--- config.mk ---
export PLATFORM = ihp-sg13g2
export DESIGN_NAME = btn_uart_arbiter
export DESIGN_NICKNAME = d
export VERILOG_FILES = /design/src/rtl/btn_uart_arbiter.sv
export SDC_FILE = /design/constraint.sdc
export NUM_CORES = 1
export LEC_CHECK = 0
export ABC_AREA = 0
export BUFFER_PORTS_ARGS = -buffer_cell sg13g2_buf_2
export CORE_MARGIN = 22
export CORE_UTILIZATION = 57
export CTS_BUF_LIST = sg13g2_buf_16
export CTS_CLUSTER_DIAMETER = 200
export DETAILED_ROUTE_END_ITERATION = 7
export GPL_ROUTABILITY_DRIVEN = 0
export GPL_TIMING_DRIVEN = 0
export PLACE_DENSITY = 0.83
export SKIP_CTS_REPAIR_TIMING = 1
export SLEW_MARGIN = 20
export SYNTH_ARGS = -nofsm -noshare
export SYNTH_HDL_FRONTEND = slang
export SYNTH_SLANG_ARGS = --single-unit
--- constraint.sdc ---
create_clock -name clk -period 2.1 [get_ports clk]
set_input_delay 0 -clock clk [delete_from_list [all_inputs] [get_ports clk]]
set_output_delay 0 -clock clk [all_outputs]
set_load 0.005 [all_outputs]
--- src/rtl/btn_uart_arbiter.sv ---
// ---------------------------------------------------------------------------
// btn_uart_arbiter
//
// Shares one UART transmitter among NUM_BTN debounced button sources.
// Each one-cycle button pulse is latched as a pending request. Requests are
// granted round-robin. For every grant the transmitter is walked through a
// start/busy handshake to send the button's ASCII code (CHAR_BASE + index),
// optionally followed by a newline byte.
//
// Ports:
//   clk        in   system clock
//   reset      in   asynchronous active-low reset
//   btn_pulse  in   [NUM_BTN] one-cycle pulses, bit i = button i
//   tx_busy    in   UART TX busy, high from the cycle after tx_start
//   tx_start   out  one-cycle send request to the UART TX (registered)
//   tx_data    out  [8] byte to send, held until tx_busy falls
//   pending    out  [NUM_BTN] latched requests not yet granted
//   drop_cnt   out  [8] saturating count of pulses lost to a pending request
// ---------------------------------------------------------------------------
module btn_uart_arbiter #(
    parameter int         NUM_BTN   = 4,
    parameter logic [7:0] CHAR_BASE = 8'h30,
    parameter bit         APPEND_NL = 1'b1
) (
    input  logic               clk,
    input  logic               reset,
    input  logic [NUM_BTN-1:0] btn_pulse,
    input  logic               tx_busy,
    output logic               tx_start,
    output logic [7:0]         tx_data,
    output logic [NUM_BTN-1:0] pending,
    output logic [7:0]         drop_cnt
);

    localparam int IDX_W  = $clog2(NUM_BTN);
    // One extra bit so rr + offset can exceed NUM_BTN-1 before wrapping.
    localparam int CAND_W = IDX_W + 1;

    typedef enum logic [2:0] {
        S_IDLE    = 3'd0,
        S_START_C = 3'd1,
        S_ACK_C   = 3'd2,
        S_DONE_C  = 3'd3,
        S_START_N = 3'd4,
        S_ACK_N   = 3'd5,
        S_DONE_N  = 3'd6
    } state_e;

    state_e             state_q, state_d;
    logic [NUM_BTN-1:0] pending_q, pending_d;
    logic [IDX_W-1:0]   rr_q, rr_d;
    logic [7:0]         tx_data_q, tx_data_d;
    logic               tx_start_q, tx_start_d;
    logic [7:0]         drop_cnt_q, drop_cnt_d;

    logic               grant_vld_s;
    logic [IDX_W-1:0]   grant_idx_s;
    logic [CAND_W-1:0]  cand_s;
    logic               grant_fire_s;
    logic [NUM_BTN-1:0] clr_s;
    logic [NUM_BTN-1:0] drop_bits_s;
    logic [3:0]         drop_inc_s;
    logic [8:0]         drop_sum_s;

    // Round-robin search: first pending bit at rr+1, rr+2, ... wrapping.
    always_comb begin
        grant_vld_s = 1'b0;
        grant_idx_s = '0;
        cand_s      = '0;
        for (int k = 0; k < NUM_BTN; k++) begin
            cand_s = {1'b0, rr_q} + CAND_W'(k + 1);
            cand_s = (cand_s >= CAND_W'(NUM_BTN)) ? (cand_s - CAND_W'(NUM_BTN)) : cand_s;
            if (!grant_vld_s && pending_q[cand_s[IDX_W-1:0]]) begin
                grant_vld_s = 1'b1;
                grant_idx_s = cand_s[IDX_W-1:0];
            end else begin
                grant_vld_s = grant_vld_s;
                grant_idx_s = grant_idx_s;
            end
        end
    end

    // Never start into a busy transmitter, even if requests are waiting.
    assign grant_fire_s = (state_q == S_IDLE) && grant_vld_s && !tx_busy;
    assign clr_s        = grant_fire_s ? ({{(NUM_BTN-1){1'b0}}, 1'b1} << grant_idx_s)
                                       : {NUM_BTN{1'b0}};

    // Next-state logic for the transmit sequencer.
    always_comb begin
        state_d = state_q;
        case (state_q)
            S_IDLE:    state_d = grant_fire_s ? S_START_C : S_IDLE;
            S_START_C: state_d = S_ACK_C;
            S_ACK_C:   state_d = tx_busy ? S_DONE_C : S_ACK_C;
            S_DONE_C: begin
                if (!tx_busy) begin
                    state_d = APPEND_NL ? S_START_N : S_IDLE;
                end else begin
                    state_d = S_DONE_C;
                end
            end
            S_START_N: state_d = S_ACK_N;
            S_ACK_N:   state_d = tx_busy ? S_DONE_N : S_ACK_N;
            S_DONE_N:  state_d = tx_busy ? S_DONE_N : S_IDLE;
            default:   state_d = S_IDLE;
        endcase
    end

    // Next values of the registered outputs, request latch and drop counter.
    always_comb begin
        // tx_start is high exactly while the FSM sits in a START state.
        tx_start_d = (state_d == S_START_C) || (state_d == S_START_N);
        tx_data_d  = tx_data_q;
        rr_d       = rr_q;
        if (grant_fire_s) begin
            tx_data_d = CHAR_BASE + 8'(grant_idx_s);
            rr_d      = grant_idx_s;
        end else if ((state_q == S_DONE_C) && !tx_busy && APPEND_NL) begin
            tx_data_d = 8'h0A;
            rr_d      = rr_q;
        end else begin
            tx_data_d = tx_data_q;
            rr_d      = rr_q;
        end

        // A pulse on a bit being granted this cycle re-arms it (set wins).
        pending_d   = (pending_q & ~clr_s) | btn_pulse;
        drop_bits_s = btn_pulse & pending_q & ~clr_s;
        drop_inc_s  = 4'd0;
        for (int i = 0; i < NUM_BTN; i++) begin
            drop_inc_s = drop_inc_s + {3'b000, drop_bits_s[i]};
        end
        drop_sum_s = {1'b0, drop_cnt_q} + {5'b00000, drop_inc_s};
        drop_cnt_d = (drop_sum_s > 9'd255) ? 8'hFF : drop_sum_s[7:0];
    end

    // State register.
    always_ff @(posedge clk or negedge reset) begin
        if (!reset) begin
            state_q <= S_IDLE;
        end else begin
            state_q <= state_d;
        end
    end

    // Datapath and output registers.
    always_ff @(posedge clk or negedge reset) begin
        if (!reset) begin
            pending_q  <= '0;
            rr_q       <= IDX_W'(NUM_BTN - 1);
            tx_data_q  <= 8'h00;
            tx_start_q <= 1'b0;
            drop_cnt_q <= 8'h00;
        end else begin
            pending_q  <= pending_d;
            rr_q       <= rr_d;
            tx_data_q  <= tx_data_d;
            tx_start_q <= tx_start_d;
            drop_cnt_q <= drop_cnt_d;
        end
    end

    assign tx_start = tx_start_q;
    assign tx_data  = tx_data_q;
    assign pending  = pending_q;
    assign drop_cnt = drop_cnt_q;

endmodule
After elaboration in Yosys (flattened, before gate mapping)
Index checks and enable logic that the tools add are counted.
Widths: inputs -> output; s select.
{"block": "op_classes", "n_addsub": 13, "n_bitwise": 5, "mux": 30, "reduce_logical": 13, "n_lt_le_gt_ge": 9, "shifts": 1, "eq_ne": 8}
{"cell": "$mux 8", "count": 3}
{"cell": "$pmux 3 s7", "count": 1}
{"cell": "$mux 2", "count": 9}
{"cell": "$and 4x4->4", "count": 3}
{"cell": "$eq 3x3->1 const B", "count": 4}
{"cell": "$ge 3x3->1 const B", "count": 4}
{"cell": "$lt 2x3->1 const B", "count": 4}
{"cell": "$mux 1", "count": 10}
{"cell": "$add 8x4->9", "count": 1}
{"cell": "$gt 9x8->1 const B", "count": 1}
{"cell": "$bmux 1 s2", "count": 4}
{"cell": "$sub 2x1->2 const B", "count": 4}
{"cell": "$add 6x2->7 const A", "count": 1}
{"cell": "$add 2x2->3 const B", "count": 2}
{"cell": "$eq 3x1->1 const B", "count": 2}
{"cell": "$eq 3x2->1 const B", "count": 2}
{"cell": "$logic_and 1x1->1", "count": 6}
{"cell": "$mux 3", "count": 2}
{"cell": "$add 3x1->4", "count": 1}
{"cell": "$logic_not 1->1", "count": 4}
{"cell": "$mux 4", "count": 1}
{"cell": "$not 4->4", "count": 1}
{"cell": "$or 4x4->4", "count": 1}
{"cell": "$shl 1x2->4 const A", "count": 1}
{"cell": "7 further kinds", "count": 7}
{"block": "word_totals", "output_inout_bits": 21, "in_bits": 7, "word_cells": 85, "regBits": 26}

Depth between registers and ports, before layout
Gate-level depths: netlist (run 1).
{"block": "depth", "word_depth": 26, "ltp_mapped": 11, "mapped_depth_nobuf": 8}

Worst setup path before layout (run 1)
OpenSTA, ideal clock, no wires.
{"block": "synth_path", "kind": "register to register", "start": "reg pending_q[0], in the netlist pending[0]", "end": "reg drop_cnt_q[6], in the netlist drop_cnt[6]", "setup_slack_ns": 0.332, "arrival_ns": 1.650, "path_buffers": 2, "stages_incl_launch_ff": 11, "setup_ns": 0.119, "required_ns": 1.981, "path_cell_list": "dfrbpq_1 or2_2 a221oi_1 buf_2 nor3_2 a221oi_1 a21o_1 and4_1 buf_8 nand4_1 mux2_1"}
{"block": "synth_between", "elab_chain_len": 23, "word_cells_on_any_way": 35, "cone_classes": "4 x add/sub; 1 x order compare; 1 x shift; 18 x mux; 3 x bitwise; 8 x reduce/logical"}
{"element": "start: declaration", "line": "50", "text": "logic [NUM_BTN-1:0] pending_q, pending_d;"}
{"element": "start signal: assignment", "line": "155", "text": "pending_q <= pending_d;"}
{"element": "$bmux 1 s2", "line": "73", "text": "if (!grant_vld_s && pending_q[cand_s[IDX_W-1:0]]) begin"}
{"element": "$mux 1 (implied by the code)", "line": "73"}
{"element": "$mux 1", "line": "73"}
{"element": "$logic_not 1->1", "line": "73"}
{"element": "$logic_and 1x1->1", "line": "73"}
{"element": "$mux 1", "line": "73"}
{"element": "$logic_not 1->1", "line": "73"}
{"element": "$logic_and 1x1->1", "line": "73"}
{"element": "(+8 left out)"}
{"element": "$and 4x4->4 (*)", "line": "128", "text": "drop_bits_s = btn_pulse & pending_q & ~clr_s;"}
{"element": "$add 1x1->2", "line": "131", "text": "drop_inc_s = drop_inc_s + {3'b000, drop_bits_s[i]};"}
{"element": "$add 2x1->3", "line": "131"}
{"element": "$add 3x1->4 (*)", "line": "131"}
{"element": "$add 8x4->9 (*)", "line": "133", "text": "drop_sum_s = {1'b0, drop_cnt_q} + {5'b00000, drop_inc_s};"}
{"element": "$gt 9x8->1", "line": "134", "text": "drop_cnt_d = (drop_sum_s > 9'd255) ? 8'hFF : drop_sum_s[7:0];"}
{"element": "$mux 8 (*)", "line": "134"}
{"element": "net drop_cnt_d[6]", "line": "54", "text": "logic [7:0] drop_cnt_q, drop_cnt_d;"}
{"element": "end signal: assignment", "line": "159", "text": "drop_cnt_q <= drop_cnt_d;"}
{"element": "end: declaration", "line": "54"}
Mark *: on every way through the listed nets, which the timed path passes. The rest lies on a longest branch. The select of a mux whose other input is x is not followed.
A chain may end at the register's enable or synchronous reset.

Final worst setup path (run 1)
{"block": "layout_path", "start": "reg pending_q[1], in the netlist pending[1]", "end": "reg drop_cnt_q[6], in the netlist drop_cnt[6]"}
The elaborated chain is that of the path after synthesis.

==> summary.md, run 1 <==
| Metric | Value |
|---|---|
| Total power | `2.36 mW` |
| Worst Path Required | `2.11 ns` |
| Most common cell after layout, fill and taps aside | `buf_2` |
| Area of the core | `4740 um2` |
| PD cells | `670 nW/um2` |
| Drt initial violations | `153` |
| Post-synth design cell area | `2790 um2` |
| Well-Tap Cells | `0` |
| Most frequent cells in the layout | `28 x buf_2, 24 x buf_1, 23 x o21ai_1, 20 x dfrbpq_1` |
| Final Non-Filler Cells | `250` |
| DIE WIDTH | `114 um` |
| Total CTS buffers | `5` |
| Num rows | `18` |
| Multi-input gate area | `1480 um2` |
| Sequential area share after synthesis | `38.7%` |
| Worst R2R End | `drop_cnt[6]` |
| DR DRC count | `0` |
| Yosys cell types | `34` |
| Critical Path Fanout Max | `8` |
| VDD IR-drop max | `12.9 mV` |
| GR Overflow Total | `0` |
| WP depth | `14` |
| Vias in the first global route | `1518` |
| CP peak stage delay | `0.20 ns` |
| Nets@finish | `257` |
| Final setup skew | `0.00244 ns` |
| Sequential Area | `1080 um2` |
| Post-route ant nets | `0` |
| Max-fanout violation count | `0` |
| R2R setup slack | `0.08 ns` |
| First drt pass iteration count | `4` |
| CP bufs+invs | `6` |
| Largest delay share family, worst path | `buffers and inverters` |
| Data arrival, critical path | `2.03 ns` |
| Outcome | `finished clean` |
| Worst path slowest cell | `a221oi_1` |
| Sequential share of power | `39.4%` |
| Synth Flop Type | `dfrbpq_1` |
| Crit. End Element | `flip-flop` |
| Post-DP HPWL | `4620 um` |
| Clock H-tree levels | `2` |
| Skew-Pair Late Insertion Delay | `0.13 ns` |
| Total global routing track utilization | `6.75%` |
| # diodes | `0` |
| Fillers | `216` |
| Clk root buf | `buf_16` |
| Inst Count DP | `227` |
| Slew @ Worst Pin | `0.317 ns` |
| First-pass GRT wire length | `9550 um` |
| Final count of negative-setup-slack endpoints | `0` |
| Fin. max-slew vios | `0` |
| Max-cap violations | `0` |
| P_int | `1.62 mW` |
| Power share of the clock group | `20.3%` |
| Comb pwr share | `40.3%` |
| Die Area | `13000 um2` |
| Via count | `1667` |
| CP Launch Type | `flip-flop` |
| Routed WL | `6380 um` |
| Post-Syn Instances | `191` |
| Vias/cell | `6.67` |
| IO Count | `28` |
| Layout cell share with drive strength beyond 1 | `22.8%` |
| Pin count of the biggest net entering global routing | `9` |
| Cell breakdown of the critical path | `buf_8, buf_8, and2_1, a221oi_1, buf_2, buf_8, nor3_2, a221oi_1, buf_2, a21o_1, and4_1, buf_8, nand4_1, mux2_1` |
| Fin Setup TNS | `0 ns` |
| FMAX | `0.496 GHz` |
| Critical path destination | `drop_cnt[6]` |
| Die Span Y | `114 um` |
| CTS clk-pin slew, worst paths | `0.02 ns` |
| CTS tree | `built` |
| Relative slew slack | `87.4%` |
| Initial antenna violation count | `0` |
| DR WL/cell | `25.5 um` |
| Final period utilization | `96.0%` |
| Min cycle time layout | `2.02 ns` |
| Reg-to-reg critical path startpoint | `pending[1]` |
| YS warnings | `1` |
| P_leak | `102 nW` |
| Tightest Hold Check Type | `in2reg` |
| Worst Reg2Reg Path Length in Cells | `14` |
| Setup crit start | `pending[1]` |
| Area delta synth->final | `26.5%` |
| NetSw | `0.744 mW` |
| Setup Crit Path Kind | `reg2reg` |
| Bufs on Longest Clock Path | `2` |
| Synth Register Bits | `22` |
| Final hold vios | `0` |
| Most used cell, CP | `buf_8` |
| Syn_area_per_cell | `14.6 um2` |
| Clk sinks | `22` |
| Buffers on Ports | `24` |
| Post-layout util | `74.4%` |
| Net Sw Frac | `31.5%` |
| Initial Utilization | `58.9%` |
[logic make-up after synthesis]
family	share of synthesized area, %
muxes	4.04
buffers and inverters	8.66
xor gates and xnor gates	1.04
other	0.260
AOI/OAI and AO/OA	17.7
DFF	38.7
and+or+nand+nor	29.6
[flip-flops by register name, indices dropped and copies added, names as in the netlist]
register  count
rr_q          2
tx_start      1
tx_data       4
state_q       3
drop_cnt      8
pending       4
[cells in the mapped netlist (4+ instances only)]
library cell / n / area share [%]
a21o_1: 7 / 3.2
a221oi_1: 4 / 2.1
nor4_1: 4 / 1.6
nand2b_1: 5 / 1.6
nor2_1: 14 / 3.6
mux2_1: 4 / 2.6
a21oi_1: 10 / 3.3
nand2_1: 18 / 4.7
and4_1: 4 / 2.1
and2_1: 6 / 2.0
buf_8: 4 / 3.4
nor3_1: 7 / 2.3
nand3_1: 7 / 2.3
inv_1: 16 / 3.1
o21ai_1: 23 / 7.5
dfrbpq_1: 22 / 39
buf_1: 5 / 1.3
[final cells by class]
cell class / count / area share [%]
Sequential cell: 22 / 30.7
Multi-Input combinational cell: 141 / 41.8
Timing Repair Buffer: 50 / 13.3
Tie cell: 3 / 0.618
Clock buffer: 5 / 6.43
Clock inverter: 2 / 0.309
Buffer: 11 / 4.37
Inverter: 16 / 2.47
[worst min path at each step]
stage,startpoint,to,cells after the start
2_1_floorplan,btn_pulse[0],pending[0],2
3_3_place_gp,btn_pulse[0],pending[0],3
3_5_place_dp,btn_pulse[1],pending[1],3
4_1_cts,btn_pulse[3],pending[3],2
5_1_grt,btn_pulse[3],pending[3],2
6_report,btn_pulse[0],pending[0],3
[power groups by stage]
stage	clock, mW	combinational (mW)	sequential [mW]
floorplan	0	0.563	0.902
global placement	0	0.774	0.915
detailed placement	0	0.830	0.927
CTS	0.485	0.841	0.926
global route	0.499	1.04	0.948
finish	0.479	0.953	0.931
[metrics by stage]
step	worst slack, ns	cell area [um2]	hold slack, ns
6_report	0.0846	3530	0.0551
5_1_grt	-0.0365	3530	0.0525
4_1_cts	-0.365	3330	0.0455
3_5_place_dp	-0.329	3090	0.192
3_3_place_gp	0.0193	3020	0.180
2_1_floorplan	0.332	2800	0.0933
[worst reg2reg max path: stages, from the launching register on]
cell	delay, ns
dfrbpq_2	0.19
buf_8	0.08
buf_8	0.08
and2_1	0.08
a221oi_1	0.20
buf_2	0.14
buf_8	0.08
nor3_2	0.03
a221oi_1	0.16
buf_2	0.13
a21o_1	0.08
and4_1	0.16
buf_8	0.09
nand4_1	0.18
mux2_1	0.19
[per-layer routing]
| layer | GRT usage (%) | wire (um) | vias to the layer above |
|---|---|---|---|
| Metal1 | - | - | 804 |
| Metal5 | 0 | 3 | - |
| Metal3 | 9.09 | 2630 | 89 |
| Metal4 | 0.153 | 448 | 2 |
| Metal2 | 19.2 | 3300 | 772 |
Power figures use the tool's default switching activity.
==> run 2: changes to the inputs <==
==> constraint.sdc (replaced) <==
create_clock -name clk -period 2.3 [get_ports clk]
set_input_delay 0 -clock clk [delete_from_list [all_inputs] [get_ports clk]]
set_output_delay 0 -clock clk [all_outputs]
set_load 0.05 [all_outputs]
==> run 2 against run 1 <==
- power is 3.4% lower
- first-iteration DRC count is 3.3% higher
- largest power group unchanged
- critical endpoint unchanged
- largest cell class unchanged
- clock power is 8.8% lower
==> summary.md, run 2 (same netlist as run 1, synthesis figures left out) <==
| Metric | Value |
|---|---|
| P_leak | `108 nW` |
| Pin count of the biggest net entering global routing | `9` |
| Clk root buf | `buf_16` |
| FMAX | `0.462 GHz` |
| Slew @ Worst Pin | `0.317 ns` |
| Post-route ant nets | `0` |
| Setup slack after layout | `0.137 ns` |
| Skew-Pair Late Insertion Delay | `0.13 ns` |
| Data arrival, critical path | `2.17 ns` |
| Final hold vios | `0` |
| Nets@finish | `245` |
| GR Overflow Total | `0` |
| Total global routing track utilization | `6.75%` |
| Fin. max-slew vios | `0` |
| Final setup skew | `0.00275 ns` |
| Initial antenna violation count | `0` |
| Metal4 WL | `389 um` |
| DR WL/cell | `25.3 um` |
| Pre-CTS setup slack | `-0.129 ns` |
| Crit. End Element | `flip-flop` |
| CTS clk-pin slew, worst paths | `0.02 ns` |
| Initial Utilization | `58.9%` |
| Relative slew slack | `87.4%` |
| Worst Hold End | `pending[0]` |
| Max-cap violations | `0` |
| Num rows | `18` |
| Post-DP Area | `3090 um2` |
| R2R setup slack | `0.14 ns` |
| Drt initial violations | `158` |
| Hold depth | `3` |
| # diodes | `0` |
| Vias/cell | `6.70` |
| Clk sinks | `22` |
| Most common cell after layout, fill and taps aside | `buf_2` |
| Area of the core | `4740 um2` |
| DR DRC count | `0` |
| Final Non-Filler Cells | `238` |
| Via count | `1595` |
| Area delta synth->final | `21.0%` |
| VDD IR-drop max | `5.30 mV` |
| Reg-to-reg critical path startpoint | `pending[3]` |
| DIE WIDTH | `114 um` |
| Fillers | `233` |
| PD cells | `677 nW/um2` |
| Metal3 wire len | `2490 um` |
| Buffers on Ports | `24` |
| First drt pass iteration count | `4` |
| Number of flip-flops in the largest register | `8` |
| CP Launch Type | `flip-flop` |
| Final Cell Area | `3370 um2` |
| Die Area | `13000 um2` |
| Tightest Hold Check Type | `in2reg` |
| First-pass GRT wire length | `9550 um` |
| Final period utilization | `94.0%` |
| Inst Count DP | `227` |
| Post-layout util | `71.2%` |
| Worst Path Required | `2.31 ns` |
| Worst R2R End | `drop_cnt[6]` |
| Bufs on Longest Clock Path | `2` |
| Layout cell share with drive strength beyond 1 | `21.4%` |
| Routed WL | `6020 um` |
| Most frequent cells in the layout | `30 x buf_2, 23 x o21ai_1, 22 x dfrbpq_1, 18 x inv_1, 18 x nand2_1` |
| IO Count | `28` |
| Min cycle time layout | `2.16 ns` |
| HP Start | `btn_pulse[0]` |
| Critical Path Fanout Max | `8` |
| Post-DP HPWL | `4620 um` |
| Total CTS buffers | `5` |
| Well-Tap Cells | `0` |
| Metal2 wire length | `3130 um` |
| Final hold slack | `0.0540 ns` |
| Setup Crit Path Kind | `reg2reg` |
| CTS tree | `built` |
| Outcome | `finished clean` |
| Die Span Y | `114 um` |
| Clock H-tree levels | `2` |
| Fin Setup TNS | `0 ns` |
| Total power | `2.28 mW` |
| Worst Reg2Reg Path Length in Cells | `14` |
| Final count of negative-setup-slack endpoints | `0` |
| Max-fanout violation count | `0` |
| Vias in the first global route | `1518` |
==> run 2: worst max path at each step <==
stage / start / slack, ns / to
after floorplan: pending[3] / 0.36 / drop_cnt[6]
after CTS: pending[3] / -0.17 / drop_cnt[6]
after global placement: pending[0] / 0.22 / drop_cnt[6]
after detailed placement: pending[3] / -0.13 / drop_cnt[6]
after global routing: pending[3] / -0.02 / drop_cnt[6]
final: pending[3] / 0.14 / drop_cnt[6]
==> run 2: area by class of cell <==
cell class / instances / area [um2] / share of cell area [%]
inverter: 16 / 87.1 / 2.58
sequential: 22 / 1080 / 32.0
buffer: 11 / 154 / 4.57
clock buffer: 5 / 227 / 6.72
clock inverter: 2 / 10.9 / 0.323
timing repair buffer: 38 / 328 / 9.74
multi-input combinational: 141 / 1470 / 43.5
tie: 3 / 21.8 / 0.646
==> run 2: power by group <==
part,switching [mW],internal [mW]
Clock,0.118,0.319
Combinational,0.614,0.385
Sequential,0.117,0.730
==> run 2: critical path, cell delays in order (launching register included) <==
cell      delay [ns]
dfrbpq_1        0.22
buf_8           0.10
buf_2           0.12
a21oi_1         0.09
a221oi_1        0.19
buf_2           0.14
buf_2           0.13
nor3_2          0.05
a221oi_1        0.17
buf_2           0.14
a21o_1          0.08
and4_1          0.17
buf_8           0.10
nand4_1         0.17
mux2_1          0.19
==> run 2: routing by layer <==
| layer | track usage (%) | part of all wire [%] | up-vias |
|---|---|---|---|
| Metal5 | 0 | 0.30 | - |
| Metal1 | - | - | 781 |
| Metal3 | 9.09 | 41 | 82 |
| Metal4 | 0.153 | 6.5 | 4 |
| Metal2 | 19.2 | 52 | 728 |
==> run 3: changes to the inputs <==
Settings changed: BUFFER_PORTS_ARGS -buffer_cell sg13g2_buf_2 to not set, CORE_UTILIZATION 57 to 63, DONT_BUFFER_PORTS set to 1.
==> run 3 against run 2 <==
- the run now ends with max-fanout violations unresolved
- sequential power is 24% higher
- critical path depth is 1 lower
- global-route usage is 0.10 points lower
- clock power is 2% higher
- via count is 1.1% lower
- register-to-register slack worse by 0.11 ns
- first-iteration DRC count is 65% higher
- clock skew hardly changed
- sequential cell count stayed put
- critical path type unchanged
- largest cell class unchanged
==> summary.md, run 3 (same netlist as run 1, synthesis figures left out) <==
| Metric | Value |
|---|---|
| Min cycle time layout | `2.27 ns` |
| Outcome | `finished, violations left` |
| PD cells | `685 nW/um2` |
| Total global routing track utilization | `6.65%` |
| Clk root buf | `buf_16` |
| Final period utilization | `98.8%` |
| DIE WIDTH | `111 um` |
| Post-DP HPWL | `4220 um` |
| First drt pass iteration count | `4` |
| Max-fanout violation count | `1` |
| VDD IR-drop max | `9.53 mV` |
| Post-route ant nets | `0` |
| Final hold vios | `0` |
| Via count | `1577` |
| Final count of negative-setup-slack endpoints | `0` |
| P_leak | `87.4 nW` |
| Slew @ Worst Pin | `0.627 ns` |
| Fin. max-slew vios | `0` |
| Max-cap violations | `0` |
| Worst Path Required | `2.31 ns` |
| Critical Path Fanout Max | `8` |
| FMAX | `0.440 GHz` |
| Die Area | `12200 um2` |
| Metal3 wire len | `2340 um` |
| Clock H-tree levels | `2` |
| Num rows | `17` |
| Die Span Y | `111 um` |
| DR DRC count | `0` |
| CP Launch Type | `flip-flop` |
| Total CTS buffers | `5` |
| Failing checks | `max-fanout violations` |
| Vias in the first global route | `1376` |
| CTS tree | `built` |
| Vias/cell | `7.17` |
| Final Cell Area | `3280 um2` |
| Total power | `2.25 mW` |
| Skew-Pair Late Insertion Delay | `0.14 ns` |
| Metal2 wire length | `3150 um` |
| Bufs on Longest Clock Path | `2` |
| Max Used Layer | `Metal4` |
| Final setup skew | `0.00247 ns` |
| Pin count of the biggest net entering global routing | `23` |
| Well-Tap Cells | `0` |
| Routed WL | `6030 um` |
| Metal4 WL | `541 um` |
| Setup Crit Path Kind | `reg2reg` |
| Post-layout util | `77.2%` |
| # diodes | `0` |
| Setup slack after layout | `0.0279 ns` |
| Nets@finish | `227` |
| Most frequent cells in the layout | `23 x o21ai_1, 18 x inv_1, 18 x nand2_1, 18 x dfrbpq_1, 15 x buf_1` |
| DR WL/cell | `27.4 um` |
| Pre-CTS setup slack | `-0.270 ns` |
| Data arrival, critical path | `2.29 ns` |
| Relative slew slack | `75.0%` |
| GR Overflow Total | `0` |
| Layout cell share with drive strength beyond 1 | `13.6%` |
| Drt initial violations | `260` |
| Clk sinks | `22` |
| IO Count | `28` |
| First-pass GRT wire length | `8960 um` |
| Most common cell after layout, fill and taps aside | `o21ai_1` |
| CTS clk-pin slew, worst paths | `0.02 ns` |
| Number of flip-flops in the largest register | `8` |
| Buffers on Ports | `0` |
| Post-DP Area | `2840 um2` |
| Area of the core | `4260 um2` |
| Initial Utilization | `65.5%` |
| Initial antenna violation count | `0` |
| Crit. End Element | `flip-flop` |
| Area delta synth->final | `17.8%` |
| Tightest Hold Check Type | `in2reg` |
run 3: worst paths after layout:
| kind | from | cells past startpoint | endpoint | slack (ns) |
|---|---|---|---|---|
| max | pending[3] | 13 | drop_cnt[6] | 0.03 |
| min | tx_busy | 2 | state_q[1] | 0.02 |
| max reg2reg | pending[3] | 13 | drop_cnt[6] | 0.03 |
| min reg2reg | state_q[2] | 1 | state_q[2] | 0.37 |
| max in group asynchronous | reset | 1 | drop_cnt[3] | 1.36 |
| min in group asynchronous | reset | 1 | pending[2] | 0.91 |
run 3: stage by stage:
step / instances / TNS (ns) / hold WS, ns
after CTS: 206 / -1.62 / -0.0505
after floorplan: 193 / 0 / 0.0933
after global routing: 220 / -0.0921 / 0.0412
after global placement: 193 / 0 / 0.0982
after detailed placement: 199 / -0.996 / 0.0999
final: 220 / 0 / 0.0159
run 3: area by class of cell:
type                    count  area [um2]
multi-input cells         141        1470
flip-flops and latches     22        1090
fillers                   173         973
repair buffers             20         232
clock buffers               5         227
plain buffers              11         154
inverters                  16        87.1
tie cells                   3        21.8
clock inverters             2        10.9
run 3: critical path, cell delays in order (launching register included):
cell and delay [ns]:
dfrbpq_2 0.27, buf_8 0.11, buf_4 0.10, a21oi_1 0.08, a221oi_1 0.28, buf_2 0.17, buf_8 0.09, nor3_2 0.03
a221oi_1 0.27, a21o_1 0.15, and4_1 0.16, buf_8 0.09, nand4_1 0.17, mux2_1 0.18
run 3: routing by layer:
layer	up-vias	global-route usage (%)
Metal5	-	0
Metal4	0	0.514
Metal3	109	8.76
Metal2	721	18.7
Metal1	747	-
run 3: report_power, final:
part           switching, mW  internal, mW
Clock                  0.127         0.319
Sequential             0.313         0.733
Combinational          0.404         0.353
